[config.mk]
export PLATFORM = ihp-sg13g2
export DESIGN_NAME = vending_machine_ctrl_flat
export DESIGN_NICKNAME = d
export VERILOG_FILES = /design/src/rtl/vm_pkg.sv /design/src/rtl/vending_machine_ctrl_if.sv /design/src/rtl/vm_inventory.sv /design/src/rtl/vending_machine_ctrl.sv /design/src/flat_wrapper.sv
export SDC_FILE = /design/constraint.sdc
export NUM_CORES = 1
export LEC_CHECK = 0
export BUFFER_PORTS_ARGS = -buffer_cell sg13g2_buf_2
export CAP_MARGIN = 20
export CORE_ASPECT_RATIO = 0.75
export CORE_MARGIN = 35
export CORE_UTILIZATION = 56
export CTS_BUF_LIST = sg13g2_buf_4 sg13g2_buf_8 sg13g2_buf_16
export DETAILED_ROUTE_END_ITERATION = 16
export GPL_ROUTABILITY_DRIVEN = 1
export PLACE_DENSITY = 0.79
export REMOVE_ABC_BUFFERS = 1
export SLEW_MARGIN = 20
export SYNTH_ARGS = -nofsm -noshare
export SYNTH_HDL_FRONTEND = slang
export SYNTH_SLANG_ARGS = --single-unit
[constraint.sdc]
create_clock -name clk -period 2.91 [get_ports clk]
set_input_delay 0.1455 -clock clk [delete_from_list [all_inputs] [get_ports clk]]
set_output_delay 0.1455 -clock clk [all_outputs]
set_load 0.005 [all_outputs]
[src/rtl/vm_pkg.sv]
// Shared widths and FSM encoding for the vending machine controller.
package vm_pkg;

   localparam int DEF_NUM_TYPES = 8;
   localparam int DEF_TYPE_W    = 3;
   localparam int DEF_PRICE_W   = 4;
   localparam int DEF_QTY_W     = 4;
   localparam int DEF_CREDIT_W  = 8;
   localparam int DEF_ACC_W     = 12;

   typedef enum logic [1:0] {
      IDLE     = 2'd0,
      CHECK    = 2'd1,
      DISPENSE = 2'd2
   } state_t;

endpackage

[src/rtl/vending_machine_ctrl_if.sv]
// Customer purchase interface: the customer side is master, the machine is slave.
interface vending_machine_ctrl_if #(
   parameter int TYPE_W   = vm_pkg::DEF_TYPE_W,
   parameter int PRICE_W  = vm_pkg::DEF_PRICE_W,
   parameter int QTY_W    = vm_pkg::DEF_QTY_W,
   parameter int CREDIT_W = vm_pkg::DEF_CREDIT_W
);
   logic                coin_valid;
   logic [PRICE_W-1:0]  coin_val;
   logic                coin_reject;
   logic                req_valid;
   logic [TYPE_W-1:0]   req_type;
   logic [QTY_W-1:0]    req_amount;
   logic                cancel;
   logic                ready;
   logic [CREDIT_W-1:0] credit;
   logic                dispense_valid;
   logic [TYPE_W-1:0]   dispense_type;
   logic [QTY_W-1:0]    dispense_amount;
   logic                change_valid;
   logic [CREDIT_W-1:0] change_amt;
   logic                red_light;

   modport master (
      output coin_valid, coin_val, req_valid, req_type, req_amount, cancel,
      input  coin_reject, ready, credit, dispense_valid, dispense_type,
             dispense_amount, change_valid, change_amt, red_light
   );

   modport slave (
      input  coin_valid, coin_val, req_valid, req_type, req_amount, cancel,
      output coin_reject, ready, credit, dispense_valid, dispense_type,
             dispense_amount, change_valid, change_amt, red_light
   );
endinterface

[src/rtl/vm_inventory.sv]
// Per-slot price/supply register file: config writes, purchase decrements,
// combinational read of the slot selected by rd_type.
module vm_inventory
   import vm_pkg::*;
#(
   parameter int NUM_TYPES = DEF_NUM_TYPES,
   parameter int TYPE_W    = DEF_TYPE_W,
   parameter int PRICE_W   = DEF_PRICE_W,
   parameter int QTY_W     = DEF_QTY_W
) (
   input  logic               clk,
   input  logic               rst,
   input  logic               cfg_we,
   input  logic [TYPE_W-1:0]  cfg_type,
   input  logic [PRICE_W-1:0] cfg_price,
   input  logic [PRICE_W-1:0] cfg_supply,
   input  logic               dec_en,
   input  logic [TYPE_W-1:0]  dec_type,
   input  logic [QTY_W-1:0]   dec_amount,
   input  logic [TYPE_W-1:0]  rd_type,
   output logic [PRICE_W-1:0] rd_price,
   output logic [PRICE_W-1:0] rd_supply
);

   logic [PRICE_W-1:0] price_r  [NUM_TYPES];
   logic [PRICE_W-1:0] supply_r [NUM_TYPES];

   // Table update: config write wins; decrement only happens outside IDLE anyway.
   always_ff @(posedge clk or posedge rst) begin
      if (rst) begin
         for (int i = 0; i < NUM_TYPES; i++) begin
            price_r[i]  <= {PRICE_W{1'b0}};
            supply_r[i] <= {PRICE_W{1'b0}};
         end
      end else begin
         for (int i = 0; i < NUM_TYPES; i++) begin
            if (cfg_we && (cfg_type == TYPE_W'(i))) begin
               price_r[i]  <= cfg_price;
               supply_r[i] <= cfg_supply;
            end else if (dec_en && (dec_type == TYPE_W'(i))) begin
               supply_r[i] <= supply_r[i] - PRICE_W'(dec_amount);
            end
         end
      end
   end

   assign rd_price  = price_r[rd_type];
   assign rd_supply = supply_r[rd_type];

endmodule

[src/rtl/vending_machine_ctrl.sv]
// Machine-side purchase controller: credit handling, price/stock check,
// dispense and change generation, revenue accumulation.
module vending_machine_ctrl
   import vm_pkg::*;
#(
   parameter int NUM_TYPES = DEF_NUM_TYPES,
   parameter int TYPE_W    = DEF_TYPE_W,
   parameter int PRICE_W   = DEF_PRICE_W,
   parameter int QTY_W     = DEF_QTY_W,
   parameter int CREDIT_W  = DEF_CREDIT_W,
   parameter int ACC_W     = DEF_ACC_W
) (
   input  logic               clk,
   input  logic               rst,
   vending_machine_ctrl_if.slave cust,
   input  logic               cfg_we,
   input  logic [TYPE_W-1:0]  cfg_type,
   input  logic [PRICE_W-1:0] cfg_price,
   input  logic [PRICE_W-1:0] cfg_supply,
   output logic [ACC_W-1:0]   machine_acc
);

   localparam int PROD_W = PRICE_W + QTY_W;

   state_t              state_r, next_state_s;
   logic [CREDIT_W-1:0] credit_r, chg_amt_r;
   logic [ACC_W-1:0]    acc_r;
   logic                red_r, reject_r, disp_valid_r, chg_valid_r;
   logic [TYPE_W-1:0]   type_r, disp_type_r;
   logic [QTY_W-1:0]    amt_r, disp_amt_r;

   logic [PRICE_W-1:0]  price_s, supply_s;
   logic [CREDIT_W:0]   coin_sum_s;
   logic [PROD_W-1:0]   prod_s;
   logic [CREDIT_W-1:0] cost_s;
   logic                pass_s, cfg_en_s, dec_en_s, idle_s;

   assign idle_s     = (state_r == IDLE);
   assign coin_sum_s = {1'b0, credit_r} + (CREDIT_W+1)'(cust.coin_val);
   assign prod_s     = PROD_W'(price_s) * PROD_W'(amt_r);
   assign cost_s     = CREDIT_W'(prod_s);
   assign pass_s     = (amt_r != {QTY_W{1'b0}}) &&
                       (PROD_W'(amt_r) <= PROD_W'(supply_s)) &&
                       (credit_r >= cost_s);
   // A request in the same cycle owns the slot, so config writes are dropped then.
   assign cfg_en_s   = idle_s && cfg_we && !cust.req_valid;
   assign dec_en_s   = (state_r == CHECK) && pass_s;

   vm_inventory #(
      .NUM_TYPES (NUM_TYPES),
      .TYPE_W    (TYPE_W),
      .PRICE_W   (PRICE_W),
      .QTY_W     (QTY_W)
   ) u_inventory (
      .clk        (clk),
      .rst        (rst),
      .cfg_we     (cfg_en_s),
      .cfg_type   (cfg_type),
      .cfg_price  (cfg_price),
      .cfg_supply (cfg_supply),
      .dec_en     (dec_en_s),
      .dec_type   (type_r),
      .dec_amount (amt_r),
      .rd_type    (type_r),
      .rd_price   (price_s),
      .rd_supply  (supply_s)
   );

   // State register.
   always_ff @(posedge clk or posedge rst) begin
      if (rst) state_r <= IDLE;
      else     state_r <= next_state_s;
   end

   // Next-state decode.
   always_comb begin
      next_state_s = state_r;
      case (state_r)
         IDLE: begin
            if (cust.req_valid && !cust.cancel) next_state_s = CHECK;
            else                                next_state_s = IDLE;
         end
         CHECK: begin
            if (pass_s) next_state_s = DISPENSE;
            else        next_state_s = IDLE;
         end
         DISPENSE: next_state_s = IDLE;
         default:  next_state_s = IDLE;
      endcase
   end

   // Credit, revenue, indicator and pulse registers.
   always_ff @(posedge clk or posedge rst) begin
      if (rst) begin
         credit_r     <= {CREDIT_W{1'b0}};
         acc_r        <= {ACC_W{1'b0}};
         red_r        <= 1'b0;
         reject_r     <= 1'b0;
         disp_valid_r <= 1'b0;
         disp_type_r  <= {TYPE_W{1'b0}};
         disp_amt_r   <= {QTY_W{1'b0}};
         chg_valid_r  <= 1'b0;
         chg_amt_r    <= {CREDIT_W{1'b0}};
         type_r       <= {TYPE_W{1'b0}};
         amt_r        <= {QTY_W{1'b0}};
      end else begin
         reject_r     <= 1'b0;
         disp_valid_r <= 1'b0;
         chg_valid_r  <= 1'b0;
         case (state_r)
            IDLE: begin
               if (cust.cancel) begin
                  chg_valid_r <= (credit_r != {CREDIT_W{1'b0}});
                  chg_amt_r   <= credit_r;
                  credit_r    <= {CREDIT_W{1'b0}};
                  red_r       <= 1'b0;
                  reject_r    <= cust.coin_valid;
               end else begin
                  if (cust.coin_valid) begin
                     if (!coin_sum_s[CREDIT_W]) credit_r <= coin_sum_s[CREDIT_W-1:0];
                     else                       reject_r <= 1'b1;
                  end
                  if (cust.req_valid) begin
                     type_r <= cust.req_type;
                     amt_r  <= cust.req_amount;
                  end
               end
            end
            CHECK: begin
               reject_r <= cust.coin_valid;
               // Pulses are set here so they are registered high during DISPENSE.
               if (pass_s) begin
                  acc_r        <= acc_r + ACC_W'(prod_s);
                  credit_r     <= {CREDIT_W{1'b0}};
                  red_r        <= 1'b0;
                  disp_valid_r <= 1'b1;
                  disp_type_r  <= type_r;
                  disp_amt_r   <= amt_r;
                  chg_valid_r  <= (credit_r != cost_s);
                  chg_amt_r    <= credit_r - cost_s;
               end else begin
                  red_r <= 1'b1;
               end
            end
            DISPENSE: reject_r <= cust.coin_valid;
            default:  reject_r <= 1'b0;
         endcase
      end
   end

   assign cust.ready           = idle_s;
   assign cust.credit          = credit_r;
   assign cust.coin_reject     = reject_r;
   assign cust.dispense_valid  = disp_valid_r;
   assign cust.dispense_type   = disp_type_r;
   assign cust.dispense_amount = disp_amt_r;
   assign cust.change_valid    = chg_valid_r;
   assign cust.change_amt      = chg_amt_r;
   assign cust.red_light       = red_r;
   assign machine_acc          = acc_r;

endmodule
[src/flat_wrapper.sv]
// flat-port wrapper written by rule: the top's interface ports become plain ports
module vending_machine_ctrl_flat import vm_pkg::*;
#(
   parameter int NUM_TYPES = DEF_NUM_TYPES,
   parameter int TYPE_W    = DEF_TYPE_W,
   parameter int PRICE_W   = DEF_PRICE_W,
   parameter int QTY_W     = DEF_QTY_W,
   parameter int CREDIT_W  = DEF_CREDIT_W,
   parameter int ACC_W     = DEF_ACC_W
)
  (clk, rst, cfg_we, cfg_type, cfg_price, cfg_supply, machine_acc, cust_coin_valid, cust_coin_val, cust_req_valid, cust_req_type, cust_req_amount, cust_cancel, cust_coin_reject, cust_ready, cust_credit, cust_dispense_valid, cust_dispense_type, cust_dispense_amount, cust_change_valid, cust_change_amt, cust_red_light);
  vending_machine_ctrl_if #(.TYPE_W(TYPE_W), .PRICE_W(PRICE_W), .QTY_W(QTY_W), .CREDIT_W(CREDIT_W)) cust_i ();
  input  logic clk;
  input  logic rst;
  input  logic cfg_we;
  input  logic [TYPE_W-1:0] cfg_type;
  input  logic [PRICE_W-1:0] cfg_price;
  input  logic [PRICE_W-1:0] cfg_supply;
  output logic [ACC_W-1:0] machine_acc;
  input wire logic [$bits(cust_i.coin_valid)-1:0] cust_coin_valid;
  input wire logic [$bits(cust_i.coin_val)-1:0] cust_coin_val;
  input wire logic [$bits(cust_i.req_valid)-1:0] cust_req_valid;
  input wire logic [$bits(cust_i.req_type)-1:0] cust_req_type;
  input wire logic [$bits(cust_i.req_amount)-1:0] cust_req_amount;
  input wire logic [$bits(cust_i.cancel)-1:0] cust_cancel;
  output wire logic [$bits(cust_i.coin_reject)-1:0] cust_coin_reject;
  output wire logic [$bits(cust_i.ready)-1:0] cust_ready;
  output wire logic [$bits(cust_i.credit)-1:0] cust_credit;
  output wire logic [$bits(cust_i.dispense_valid)-1:0] cust_dispense_valid;
  output wire logic [$bits(cust_i.dispense_type)-1:0] cust_dispense_type;
  output wire logic [$bits(cust_i.dispense_amount)-1:0] cust_dispense_amount;
  output wire logic [$bits(cust_i.change_valid)-1:0] cust_change_valid;
  output wire logic [$bits(cust_i.change_amt)-1:0] cust_change_amt;
  output wire logic [$bits(cust_i.red_light)-1:0] cust_red_light;
  assign cust_i.coin_valid = cust_coin_valid;
  assign cust_i.coin_val = cust_coin_val;
  assign cust_i.req_valid = cust_req_valid;
  assign cust_i.req_type = cust_req_type;
  assign cust_i.req_amount = cust_req_amount;
  assign cust_i.cancel = cust_cancel;
  assign cust_coin_reject = cust_i.coin_reject;
  assign cust_ready = cust_i.ready;
  assign cust_credit = cust_i.credit;
  assign cust_dispense_valid = cust_i.dispense_valid;
  assign cust_dispense_type = cust_i.dispense_type;
  assign cust_dispense_amount = cust_i.dispense_amount;
  assign cust_change_valid = cust_i.change_valid;
  assign cust_change_amt = cust_i.change_amt;
  assign cust_red_light = cust_i.red_light;
  vending_machine_ctrl #(.NUM_TYPES(NUM_TYPES), .TYPE_W(TYPE_W), .PRICE_W(PRICE_W), .QTY_W(QTY_W), .CREDIT_W(CREDIT_W), .ACC_W(ACC_W)) u_core (.clk(clk), .rst(rst), .cust(cust_i), .cfg_we(cfg_we), .cfg_type(cfg_type), .cfg_price(cfg_price), .cfg_supply(cfg_supply), .machine_acc(machine_acc));
endmodule
* Word level (Yosys, flattened, before mapping)
Cells that the tools add are included.
Operators by class: add/subtract/negate cells 11, multipliers 1, div/mod/pow operators 0, order comparisons 3, equality and inequality tests 21, shift-type cells 0, multiplexer cells 45, bitwise operators 2, reduce and logical (&&, ||, !) cells 44
Operators with widths (number):
- $mux W4 | 20
- $mux W8 | 6
- $pmux W8 S2 | 2
- $sub A4 B4 Y4 | 8
- $bmux W4 S3 | 2
- $eq A3 B3 Y1 const B | 8
- $logic_and A1 B1 Y1 | 22
- $reduce_bool A2 Y1 | 9
- $add A12 B8 Y12 | 1
- $eq A3 B2 Y1 const B | 4
- $mux W1 | 10
- $add A8 B4 Y9 | 1
- $ge A8 B8 Y1 | 1
- $mul A4 B4 Y8 | 1
- $ne A8 B8 Y1 | 1
- $reduce_bool A8 Y1 | 1
- $sub A8 B8 Y8 | 1
- $eq A3 B1 Y1 const B | 2
- $logic_not A3 Y1 | 2
- $ne A3 B3 Y1 const B | 2
- $pmux W1 S2 | 3
- $reduce_and A3 Y1 | 2
- $ge A4 B4 Y1 const B | 1
- $le A4 B4 Y1 | 1
- 14 further kinds | 16
Word-level totals: flip-flop bits (word level) 112, bits in latches 0, RAM bits 0, memory bits (read-only) 0, input bits 28, output and inout bits 40, word-level logic and storage cells 155, memories kept 0

* Depth between registers and ports, before layout
Gate-level depths: netlist of run 1.
word-level depth 11, depth in mapped cells 24, mapped depth without buffers 16

* Hierarchy
Synthesis of run 1 repeated with hierarchy kept, for this count alone.
Second synthesis, totals: cell total of the unflattened synthesis 985, area, all modules 15095.0 µm²
Modules (own cells, without submodules):
- vm_inventory | instances 1, cells each 483, area each 8071.8 µm², sequential area each 3135.3 µm²
- vending_machine_ctrl | instances 1, cells each 502, area each 7023.2 µm², sequential area each 2302.5 µm²

* Worst setup path after synthesis of run 1
Ideal clock, no wire load.
path type reg2reg, from reg u_core.type_r[1], to reg u_core.u_inventory.supply_r[3] (netlist name), setup time 123 ps, arrival time 2771 ps, data required time 2787 ps, slack 16 ps, stages on the path, launching flop included 23, path buffers 7, period minus slack after synthesis 2894 ps, cell sequence dfrbpq_1 buf_8 buf_16 mux2_1 nor2_2 or4_1 buf_2 or4_1 and3_1 a221oi_1 nor4_1 o21ai_1 and2_1 buf_4 mux2_2 a221oi_1 and2_1 buf_8 o21ai_1 buf_4 buf_16 nor3_2 o21ai_1
On the way: longest elaborated chain between the ends 10, elaborated cells between the ends (all ways) 16, classes of those cells 1 x mul; 2 x order compare; 1 x eq/ne; 6 x mux; 1 x bitwise; 5 x reduce/logical
Ends and longest elaborated chain:
- from (decl) | RTL line vending_machine_ctrl.sv:29 | logic [TYPE_W-1:0] type_r, disp_type_r;
- from (signal assigned) | RTL line vending_machine_ctrl.sv:104 | type_r <= {TYPE_W{1'b0}};
- from (signal assigned) | RTL line vending_machine_ctrl.sv:124 | type_r <= cust.req_type;
- $not A3 Y4 (not written as such) | RTL line vm_inventory.sv:47, vm_inventory.sv:48
- $bmux W4 S3, on equally long branches | RTL line vm_inventory.sv:47, vm_inventory.sv:48
- $mux W4, on equally long branches (2 in a row) | RTL line vm_inventory.sv:47, vm_inventory.sv:48
- $mul A4 B4 Y8 / $le A4 B4 Y1 (equally long branches) | RTL line vending_machine_ctrl.sv:40, vending_machine_ctrl.sv:43
- $ge A8 B8 Y1 / $logic_and A1 B1 Y1 (equally long branches) | RTL line vending_machine_ctrl.sv:44, vending_machine_ctrl.sv:42
- $logic_and A1 B1 Y1 | RTL line vending_machine_ctrl.sv:43 | (PROD_W'(amt_r) <= PROD_W'(supply_s)) &&
- $logic_and A1 B1 Y1 | RTL line vending_machine_ctrl.sv:47 | assign dec_en_s = (state_r == CHECK) && pass_s;
- $logic_and A1 B1 Y1 * | RTL line vm_inventory.sv:40 | end else if (dec_en && (dec_type == TYPE_W'(i))) begin
- $reduce_bool A2 Y1 (no source line) *
- to (signal, indexed assignment) | RTL line vm_inventory.sv:33 | supply_r[i] <= {PRICE_W{1'b0}};
- to (signal, indexed assignment) | RTL line vm_inventory.sv:39 | supply_r[i] <= cfg_supply;
- to (signal, indexed assignment) | RTL line vm_inventory.sv:41 | supply_r[i] <= supply_r[i] - PRICE_W'(dec_amount);
- to (decl) | RTL line vm_inventory.sv:26 | logic [PRICE_W-1:0] supply_r [NUM_TYPES];
Mark *: on every way between the ends. The rest lies on a longest branch, timed or not. The select of a mux whose other input is x is not followed. A chain may end at the register's enable or synchronous reset.

* Worst setup path after layout of run 1
from reg u_core.type_r[1], to reg u_core.u_inventory.supply_r[25] (netlist name)
The elaborated chain is that of the path after synthesis.

==> results of run 1 <==
==> cell type report <==
cell class / count / share of cell area, %
Multi-Input combinational cell: 815 / 48.0
Sequential cell: 111 / 28.8
Timing Repair Buffer: 359 / 18.0
Clock buffer: 17 / 3.96
Inverter: 39 / 1.18
Clock inverter: 1 / 0.0288
==> state kept, by name, summed over array words and instances (netlist names) <==
signal	cells
u_core.cust.dispense_amount	4
u_core.amt_r	4
u_core.cust.dispense_type	3
u_core.cust.dispense_valid	1
u_core.state_r	1
u_core.cust.red_light	1
u_core.u_inventory.supply_r	32
u_core.cust.credit	8
u_core.cust.coin_reject	1
u_core.cust.change_amt	8
u_core.cust.change_valid	1
u_core.type_r	3
u_core.machine_acc	12
u_core.u_inventory.price_r	32
==> what timing repair did <==
action                     4_1_cts  5_1_grt
gates resized for setup         53       36
cloned                           0        0
pin swaps                       54       49
hold endpoints to repair         1        0
setup endpoints to repair       70       70
hold buffers                     1        0
setup buffers                   22       33
==> routing by layer <==
layer	vias to the layer above	wire length, um	GRT usage [%]
Metal3	516	20100	16.8
Metal1	4380	-	-
Metal2	4266	17300	19.0
Metal5	-	273	0.0546
Metal4	35	2730	0.297
==> kinds of logic (layout without fill, tap and decap cells) <==
| family | count (synthesis) | after routing |
|---|---|---|
| xor+xnor | 66 | 66 |
| compound gates | 207 | 207 |
| mux | 80 | 80 |
| simple gates | 462 | 462 |
| flops | 111 | 111 |
| buf+inv | 141 | 416 |
==> cell usage in the layout (no fill, tap or decap), drive strengths merged, types with 40 or more instances in the layout <==
cell / Yosys / final
nand3: 64 / 64
buf: 102 / 375
o21ai: 75 / 75
a21oi: 62 / 62
mux2: 69 / 69
xnor2: 58 / 58
inv: 39 / 40
nand2: 115 / 115
nor2: 88 / 88
dfrbpq: 111 / 111
==> stage by stage <==
stage / instances / setup TNS [ns] / hold WS (ns)
2_1_floorplan: 965 / -60.51 / 0.232
3_3_place_gp: 1272 / -6.20 / 0.268
3_5_place_dp: 1274 / -14.28 / 0.272
4_1_cts: 1315 / -7.16 / 0.0140
5_1_grt: 1342 / -31.26 / 0.0223
6_report: 1342 / -21.12 / 0.0385
==> power by group through the flow <==
stage | logic (mW) | registers [mW] | clock network [mW]
2_1_floorplan | 1.86 | 2.78 | 0
3_3_place_gp | 3.12 | 2.74 | 0
3_5_place_dp | 3.19 | 2.74 | 0
4_1_cts | 3.37 | 2.73 | 1.29
5_1_grt | 3.96 | 2.76 | 1.34
6_report | 3.68 | 2.74 | 1.28
==> worst paths after layout <==
check / start / end / slack, ns
worst min register to register: u_core.machine_acc[11] / u_core.machine_acc[11] / 0.27
worst max-delay path: u_core.type_r[1] / u_core.u_inventory.supply_r[25] / -0.38
min in group asynchronous: rst / u_core.state_r[0] / 0.13
worst min-delay path: cust_req_type[2] / u_core.type_r[2] / 0.04
worst max register to register: u_core.type_r[1] / u_core.u_inventory.supply_r[25] / -0.38
max in group asynchronous: rst / u_core.u_inventory.price_r[26] / 1.89
==> flow_metrics.tcl, run 1 <==
set metrics [dict create \
    synthFlopType "dfrbpq_1" \
    insertedDiodeCount 0 \
    fmax_mhz 304 \
    grt_pass1_wl_um 60000 \
    synth-xor-area-share_pct 6.10 \
    taps 0 \
    numClockSinks 111 \
    seq_power_share_pct 35.6 \
    area_growth_pct 20.5 \
    cellPowerDensity_mw_per_mm2 407 \
    die_area_mm2 0.0566 \
    p_sw_mw 2.62 \
    sw_frac_of_total_pct 34.0 \
    power.share.combinational_pct 47.8 \
    cp_num_buf_inv 10 \
    htree_levels 4 \
    cts_buffers 17 \
    drv_fanout 1 \
    layout-drive-gt1-share_pct 15.1 \
    die_w_um 263 \
    fin_util_pct 70.1 \
    cp_common_cell "nand3_1" \
    hp-class "in2reg" \
    synth_seq_cells 111 \
    slowest_delay_ns 0.26 \
    dp_hpwl_um 30200 \
    worstSetupStartpointType "register" \
    nets 1371 \
    syn_inst 1067 \
    synth_warnings 1 \
    vias 9197 \
    syn_area_per_cell_um2 14.7 \
    leakagePower_nw 658 \
    intPower_mw 5.07 \
    place_area_mm2 0.0171 \
    finalHoldViolCount 0 \
    clkPwrFrac_pct 16.6 \
    clk_path_buf_depth 2 \
    grt_start_max_net_pins 17 \
    synth_top_cell_by_area "dfrbpq_1" \
    ant_nets 0 \
    clk_latency_ns 0.31 \
    grt_pass1_vias 8847 \
    synthTopCellsByArea "dfrbpq_1 (35%), mux2_1 (7.7%), xnor2_1 (5.4%)" \
    required_ns 3.08 \
    rr_worst_depth 25 \
    synth_commonest_cells "nand2_1 (113), dfrbpq_1 (111), nor2_1 (82), o21ai_1 (75), buf_1 (70)" \
    p_total_mw 7.69 \
    drc 0 \
    violations "max-fanout violations, negative setup slack" \
    fin_crit_ns 3.29 \
    ir_worst_vdd_uv 13500 \
    skew_ns 0.00614 \
    wl_per_cell_um 30.1 \
    io_pins 68 \
    core_area_mm2 0.0270 \
    grtUsageTotal_pct 8.99 \
    cp_max_fo 8 \
    synth.distinct_cells 41 \
    cts.reportedPaths.clkPinSlew_ns 0.03 \
    pre_cts_ws_ns -0.319 \
    die_h_um 215 \
    worst_pin_slew_ns 0.456 \
    synth_compound_area_share_pct 13.6 \
    synthesis.area_mm2 0.0157 \
    critical_path_class "reg2reg" \
    tritoncts "done" \
    viasPerCell 6.85 \
    setup_viol 70 \
    synth_comb_area_leader "simple AND/OR/NAND/NOR gates" \
    worst-path-stages 25 \
    yosysSeqAreaShare_pct 34.6 \
    fill_cells 1183 \
    synth_most_common_cell "nand2_1" \
    initial_core_util_pct 58.2 \
    gp_congestion 0.561 \
    status "finished with violations" \
    portBuffers 67 \
    maxSlewHeadroom_pct 81.8 \
    drt_iter0_markers 687 \
    crit_family "compound AO/OA/AOI/OAI gates" \
    setup_ws_ns -0.379 \
    hold_depth 2 \
    crit_slowest_cell "or4_1" \
    crit_path_end_kind "register" \
    grt_setup_unrepaired "yes" \
    rows 37 \
    regArea_mm2 0.00544 \
    synth-simple-area-share_pct 26.5 \
    timing.final.crit_share_pct 113 \
    wirelength_um 40400 \
    final_area_mm2 0.0189 \
    cap_violations 0 \
    multi_input_area_mm2 0.00908 \
    grt_antenna_before_repair 0 \
    grt_overflow 0 \
    synth_top_area_share_pct 34.6 \
    cts_root_buf "buf_8" \
    crit_arrival_ns 3.46 \
    drtPass1Iterations 5 \
    slew_viol_final 0 \
    muxShareOfSynthArea_pct 10.7 \
]
Note: power is estimated with default switching activity, not from simulation.
==> run 2: changes to the inputs <==
clock period = 2.8 ns   (was 2.91 ns; I/O delays follow)
==> run 2 against run 1 <==
  * The flow still finishes with violations (max-fanout violations, negative setup slack)
  * Non-clock buffer count increased by 80
  * Register-to-register slack got worse by 0.09 ns
  * Via count increased by 6.1%
  * Largest cell class unchanged
  * Largest power group unchanged
==> flow_metrics.tcl, run 2 (synthesis gave the netlist of run 1 again) <==
set metrics [dict create \
    violations "max-fanout violations, negative setup slack" \
    cts_buffers 17 \
    initial_core_util_pct 58.2 \
    wirelength_um 43500 \
    placed_cells 1282 \
    r2r_setup_slack_ns -0.47 \
    numClockSinks 111 \
    drv_fanout 1 \
    die_w_um 263 \
    htree_levels 4 \
    crit_arrival_ns 3.45 \
    insertedDiodeCount 0 \
    timing.final.crit_share_pct 117 \
    worstHoldStart "cust_req_amount[2]" \
    drt_iter0_markers 956 \
    rr_worst_depth 22 \
    final_common_cell "buf_1" \
    portBuffers 67 \
    grt_overflow 0 \
    grt_pass1_wl_um 63400 \
    cp_max_fo 8 \
    final_area_mm2 0.0198 \
    cts.reportedPaths.clkPinSlew_ns 0.03 \
    grt_antenna_before_repair 0 \
    cellPowerDensity_mw_per_mm2 430 \
    cts_root_buf "buf_8" \
    pre_cts_ws_ns -0.329 \
    place_area_mm2 0.0172 \
    die_area_mm2 0.0566 \
    status "finished with violations" \
    rows 37 \
    fill_cells 1101 \
    fmax_mhz 306 \
    layout-drive-gt1-share_pct 16.7 \
    hold_end "u_core.amt_r[2]" \
    maxSlewHeadroom_pct 71.1 \
    gp_congestion 0.538 \
    grt_start_max_net_pins 17 \
    tritoncts "done" \
    vias 9755 \
    crit_path_end_kind "register" \
    ant_nets 0 \
    io_pins 68 \
    grt_setup_unrepaired "yes" \
    ir_worst_vdd_uv 9850 \
    required_ns 2.98 \
    worst_pin_slew_ns 0.724 \
    critical_path_class "reg2reg" \
    worstSetupStartpointType "register" \
    setup_ws_ns -0.473 \
    cap_violations 0 \
    wl_per_cell_um 30.6 \
    fin_crit_ns 3.27 \
    grtUsageTotal_pct 9.49 \
    taps 0 \
    finalHoldViolCount 0 \
    hp-class "in2reg" \
    setup_viol 70 \
    clk_latency_ns 0.31 \
    hold_depth 2 \
    slew_viol_final 0 \
    die_h_um 215 \
    grt_pass1_vias 9091 \
    dp_hpwl_um 30200 \
    skew_ns 0.0102 \
    p_total_mw 8.50 \
    leakagePower_nw 627 \
    r2r_end "u_core.u_inventory.supply_r[16]" \
    viasPerCell 6.86 \
    hold_ws_ns 0.0433 \
    core_area_mm2 0.0270 \
    drc 0 \
    finalSetupTns_ns -27.39 \
    mostFrequentLayoutCells "buf_1 (290), dfrbpq_1 (110), nand2_1 (109)" \
    drtPass1Iterations 5 \
    clk_path_buf_depth 2 \
    reg2reg_from "u_core.type_r[1]" \
    nets 1451 \
    area_growth_pct 25.9 \
    fin_cells 1422 \
    fin_util_pct 73.2 \
]
-- run 2: cell count changes in the layout (fill, tap and decap cells not counted), sizes merged --
cell         change
buf             +75
dlygate4sd3      +5
-- run 2: routing by layer --
metal / wire length [um] / global-route usage [%] / vias up / part of all wire, %
Metal1: - / - / 4539 / -
Metal2: 19000 / 21.0 / 4477 / 44
Metal3: 20400 / 16.8 / 709 / 47
Metal4: 3840 / 0.510 / 30 / 8.8
Metal5: 238 / 0.0364 / - / 0.55
-- run 2: critical path, cell delays in order, from the launching register on --
cell	delay (ns)
dfrbpq_2	0.19
buf_8	0.10
buf_8	0.08
mux2_1	0.16
or2_1	0.17
nand3_1	0.19
buf_2	0.13
nor2_2	0.10
a21o_1	0.16
buf_1	0.10
o21ai_1	0.11
and4_1	0.15
o21ai_1	0.15
a21oi_1	0.11
or4_1	0.25
a221oi_1	0.26
and2_2	0.21
o21ai_1	0.09
buf_2	0.12
buf_8	0.10
buf_8	0.07
or2_1	0.10
nand3_1	0.05
-- run 2: timing repair --
item	4_1_cts	5_1_grt
hold buffers	2	4
cloned	0	0
hold endpoints to repair	2	4
setup buffers	89	48
pin swaps	99	80
endpoints found under the setup margin	70	70
gates resized for setup	77	47
-- run 2: how the worst max path moves through the flow --
stage                                 from                               to  slack (ns)  cells past startpoint
after CTS                 u_core.type_r[1]  u_core.u_inventory.supply_r[24]       -0.15                     22
after global placement    u_core.type_r[1]  u_core.u_inventory.supply_r[30]       -0.30                     23
after global routing      u_core.type_r[0]  u_core.u_inventory.supply_r[16]       -0.57                     26
final                     u_core.type_r[1]  u_core.u_inventory.supply_r[16]       -0.47                     22
after floorplan           u_core.type_r[1]  u_core.u_inventory.supply_r[29]       -1.30                     15
after detailed placement  u_core.type_r[1]  u_core.u_inventory.supply_r[22]       -0.33                     23
-- run 2: final cells by class --
| class | count | area (um2) | share of cell area [%] |
|---|---|---|---|
| Multi-Input combinational cell | 815 | 9200 | 46.5 |
| Sequential cell | 111 | 5440 | 27.5 |
| Timing Repair Buffer | 439 | 4150 | 21.0 |
| Clock buffer | 17 | 749 | 3.79 |
| Inverter | 39 | 223 | 1.13 |
| Clock inverter | 1 | 5.44 | 0.0275 |
-- run 2: power breakdown --
group / total, mW / internal, mW / switching [mW]
sequential: 2.85 / 2.64 / 0.216
clock: 1.33 / 0.858 / 0.477
combinational: 4.31 / 2.02 / 2.29
==> run 3: changes to the inputs <==
CORE_UTILIZATION = 54   (was 56)
PLACE_DENSITY = 0.77   (was 0.79)
==> run 3 against run 2 <==
  * Sequential power barely moved
  * Non-clock buffer count fell by 54
  * Via count fell by 4.6%
  * Critical path depth rose by 2
  * Global-route usage fell by 0.80 points
  * Clock power barely moved
  * Register-to-register slack improved by 0.13 ns
  * Highest routed layer unchanged
  * Largest power group unchanged
  * The flow still finishes with violations (max-fanout violations, negative setup slack)
==> flow_metrics.tcl, run 3 (synthesis gave the netlist of run 1 again) <==
set metrics [dict create \
    status "finished with violations" \
    violations "max-fanout violations, negative setup slack" \
    wl_metal2_um 17600 \
    p_total_mw 8.27 \
    wl_metal3_um 20200 \
    grt_overflow 0 \
    rr_worst_depth 24 \
    nets 1397 \
    wl_per_cell_um 29.9 \
    die_w_um 267 \
    finalSetupTns_ns -20.77 \
    grt_setup_unrepaired "yes" \
    dp_hpwl_um 29600 \
    worst_pin_slew_ns 0.690 \
    taps 0 \
    grt_pass1_wl_um 60500 \
    crit_path_end_kind "register" \
    gp_congestion 0.540 \
    area_growth_pct 22.2 \
    wl_metal4_um 3020 \
    wirelength_um 40900 \
    grt_pass1_vias 8967 \
    worstSetupStartpointType "register" \
    maxSlewHeadroom_pct 72.5 \
    drc 0 \
    final_common_cell "buf_1" \
    drtPass1Iterations 5 \
    finalHoldViolCount 0 \
    cp_max_fo 8 \
    sw_frac_of_total_pct 34.2 \
    setup_viol 70 \
    cellPowerDensity_mw_per_mm2 431 \
    ir_worst_vdd_uv 11400 \
    vias 9309 \
    r2r_setup_slack_ns -0.34 \
    tritoncts "done" \
    fill_cells 1290 \
    cts_buffers 17 \
    die_h_um 218 \
    cts_root_buf "buf_8" \
    grtUsageTotal_pct 8.69 \
    p_sw_mw 2.83 \
    layout-drive-gt1-share_pct 16.5 \
    htree_levels 4 \
    cts.reportedPaths.clkPinSlew_ns 0.03 \
    cap_violations 0 \
    seq_power_share_pct 34.4 \
    io_pins 68 \
    critical_path_class "reg2reg" \
    drt_iter0_markers 733 \
    die_area_mm2 0.0581 \
    fin_crit_ns 3.14 \
    numClockSinks 111 \
    grt_start_max_net_pins 17 \
    grt_antenna_before_repair 0 \
    leakagePower_nw 720 \
    reg2reg_from "u_core.type_r[1]" \
    portBuffers 67 \
    intPower_mw 5.44 \
    slew_viol_final 0 \
    core_area_mm2 0.0283 \
    fmax_mhz 318 \
    drv_fanout 1 \
    power.share.combinational_pct 49.5 \
    clkPwrFrac_pct 16.1 \
    hold_end "u_core.type_r[2]" \
    skew_ns 0.0201 \
    timing.final.crit_share_pct 112 \
    mostFrequentLayoutCells "buf_1 (252), dfrbpq_1 (110), nand2_1 (101)" \
    insertedDiodeCount 0 \
    viasPerCell 6.80 \
    ant_nets 0 \
    required_ns 2.99 \
    hp-class "in2reg" \
    clk_latency_ns 0.31 \
    hold_depth 2 \
    r2r_end "u_core.u_inventory.supply_r[28]" \
    crit_arrival_ns 3.33 \
    clk_path_buf_depth 2 \
    initial_core_util_pct 55.5 \
    rows 38 \
    worstHoldStart "cust_req_type[2]" \
    setup_ws_ns -0.343 \
]
## run 3: critical path, cell delays in order, from the launching register on
cell and delay, ns:
dfrbpq_2 0.21, buf_16 0.09, mux4_1 0.24, mux2_2 0.20, buf_1 0.10, nand2_2 0.04, or4_1 0.09, buf_1 0.08
nand3_1 0.13, buf_1 0.11, nor2_2 0.10, xnor2_1 0.13, a22oi_1 0.25, buf_1 0.14, nor3_2 0.04, or4_1 0.18
a221oi_1 0.13, buf_2 0.12, and2_2 0.13, o21ai_1 0.07, buf_2 0.12, buf_8 0.10, buf_2 0.08, or2_1 0.11
nand3_1 0.04
## run 3: repair_timing
item | CTS | global route
pin swaps | 71 | 50
resized for setup | 65 | 53
endpoints found under the hold margin | 1 | 0
setup buffers | 59 | 33
gates cloned | 0 | 0
setup endpoints to repair | 70 | 70
hold buffers | 1 | 0
## run 3: worst max-delay path by stage
stage / depth (start not counted) / end / from
global placement: 19 / u_core.u_inventory.supply_r[27] / u_core.type_r[1]
finish: 24 / u_core.u_inventory.supply_r[28] / u_core.type_r[1]
global route: 23 / u_core.machine_acc[4] / u_core.type_r[1]
floorplan: 15 / u_core.u_inventory.supply_r[29] / u_core.type_r[1]
CTS: 23 / u_core.cust.credit[2] / u_core.type_r[1]
detailed placement: 19 / u_core.machine_acc[7] / u_core.type_r[1]
## run 3: cell type report
class,count,area [um2],share of cell area (%)
Timing Repair Buffer,385,3560,18.6
Sequential cell,111,5440,28.3
Clock buffer,17,749,3.91
Clock inverter,1,5.44,0.0284
Multi-Input combinational cell,815,9210,48.0
Inverter,39,225,1.17
## run 3: power by group through the flow
stage          combinational [mW]  clock (mW)  sequential [mW]
2_1_floorplan                1.93           0             2.88
3_3_place_gp                 3.17           0             2.84
3_5_place_dp                 3.25           0             2.85
4_1_cts                      3.62        1.34             2.83
5_1_grt                      4.40        1.40             2.87
6_report                     4.10        1.33             2.84
## run 3: through the flow
| stage | worst slack, ns | util, % | hold slack (ns) | std cells | cell area, um2 |
|---|---|---|---|---|---|
| after floorplan | -1.30 | - | 0.227 | 965 | 14600 |
| after global placement | -0.196 | 60.3 | 0.271 | 1266 | 17100 |
| after detailed placement | -0.313 | 60.3 | 0.277 | 1266 | 17100 |
| after CTS | -0.113 | 65.9 | 0.00270 | 1342 | 18600 |
| after global routing | -0.479 | 67.9 | 0.00359 | 1368 | 19200 |
| final | -0.343 | 67.9 | 0.0331 | 1368 | 19200 |
## run 3: metal layers
layer | up-vias | global-route usage (%) | share of wire, %
Metal1 | 4437 | - | -
Metal2 | 4314 | 18.4 | 43
Metal3 | 542 | 16.2 | 49
Metal4 | 16 | 0.370 | 7.4
Metal5 | - | 0 | 0.28
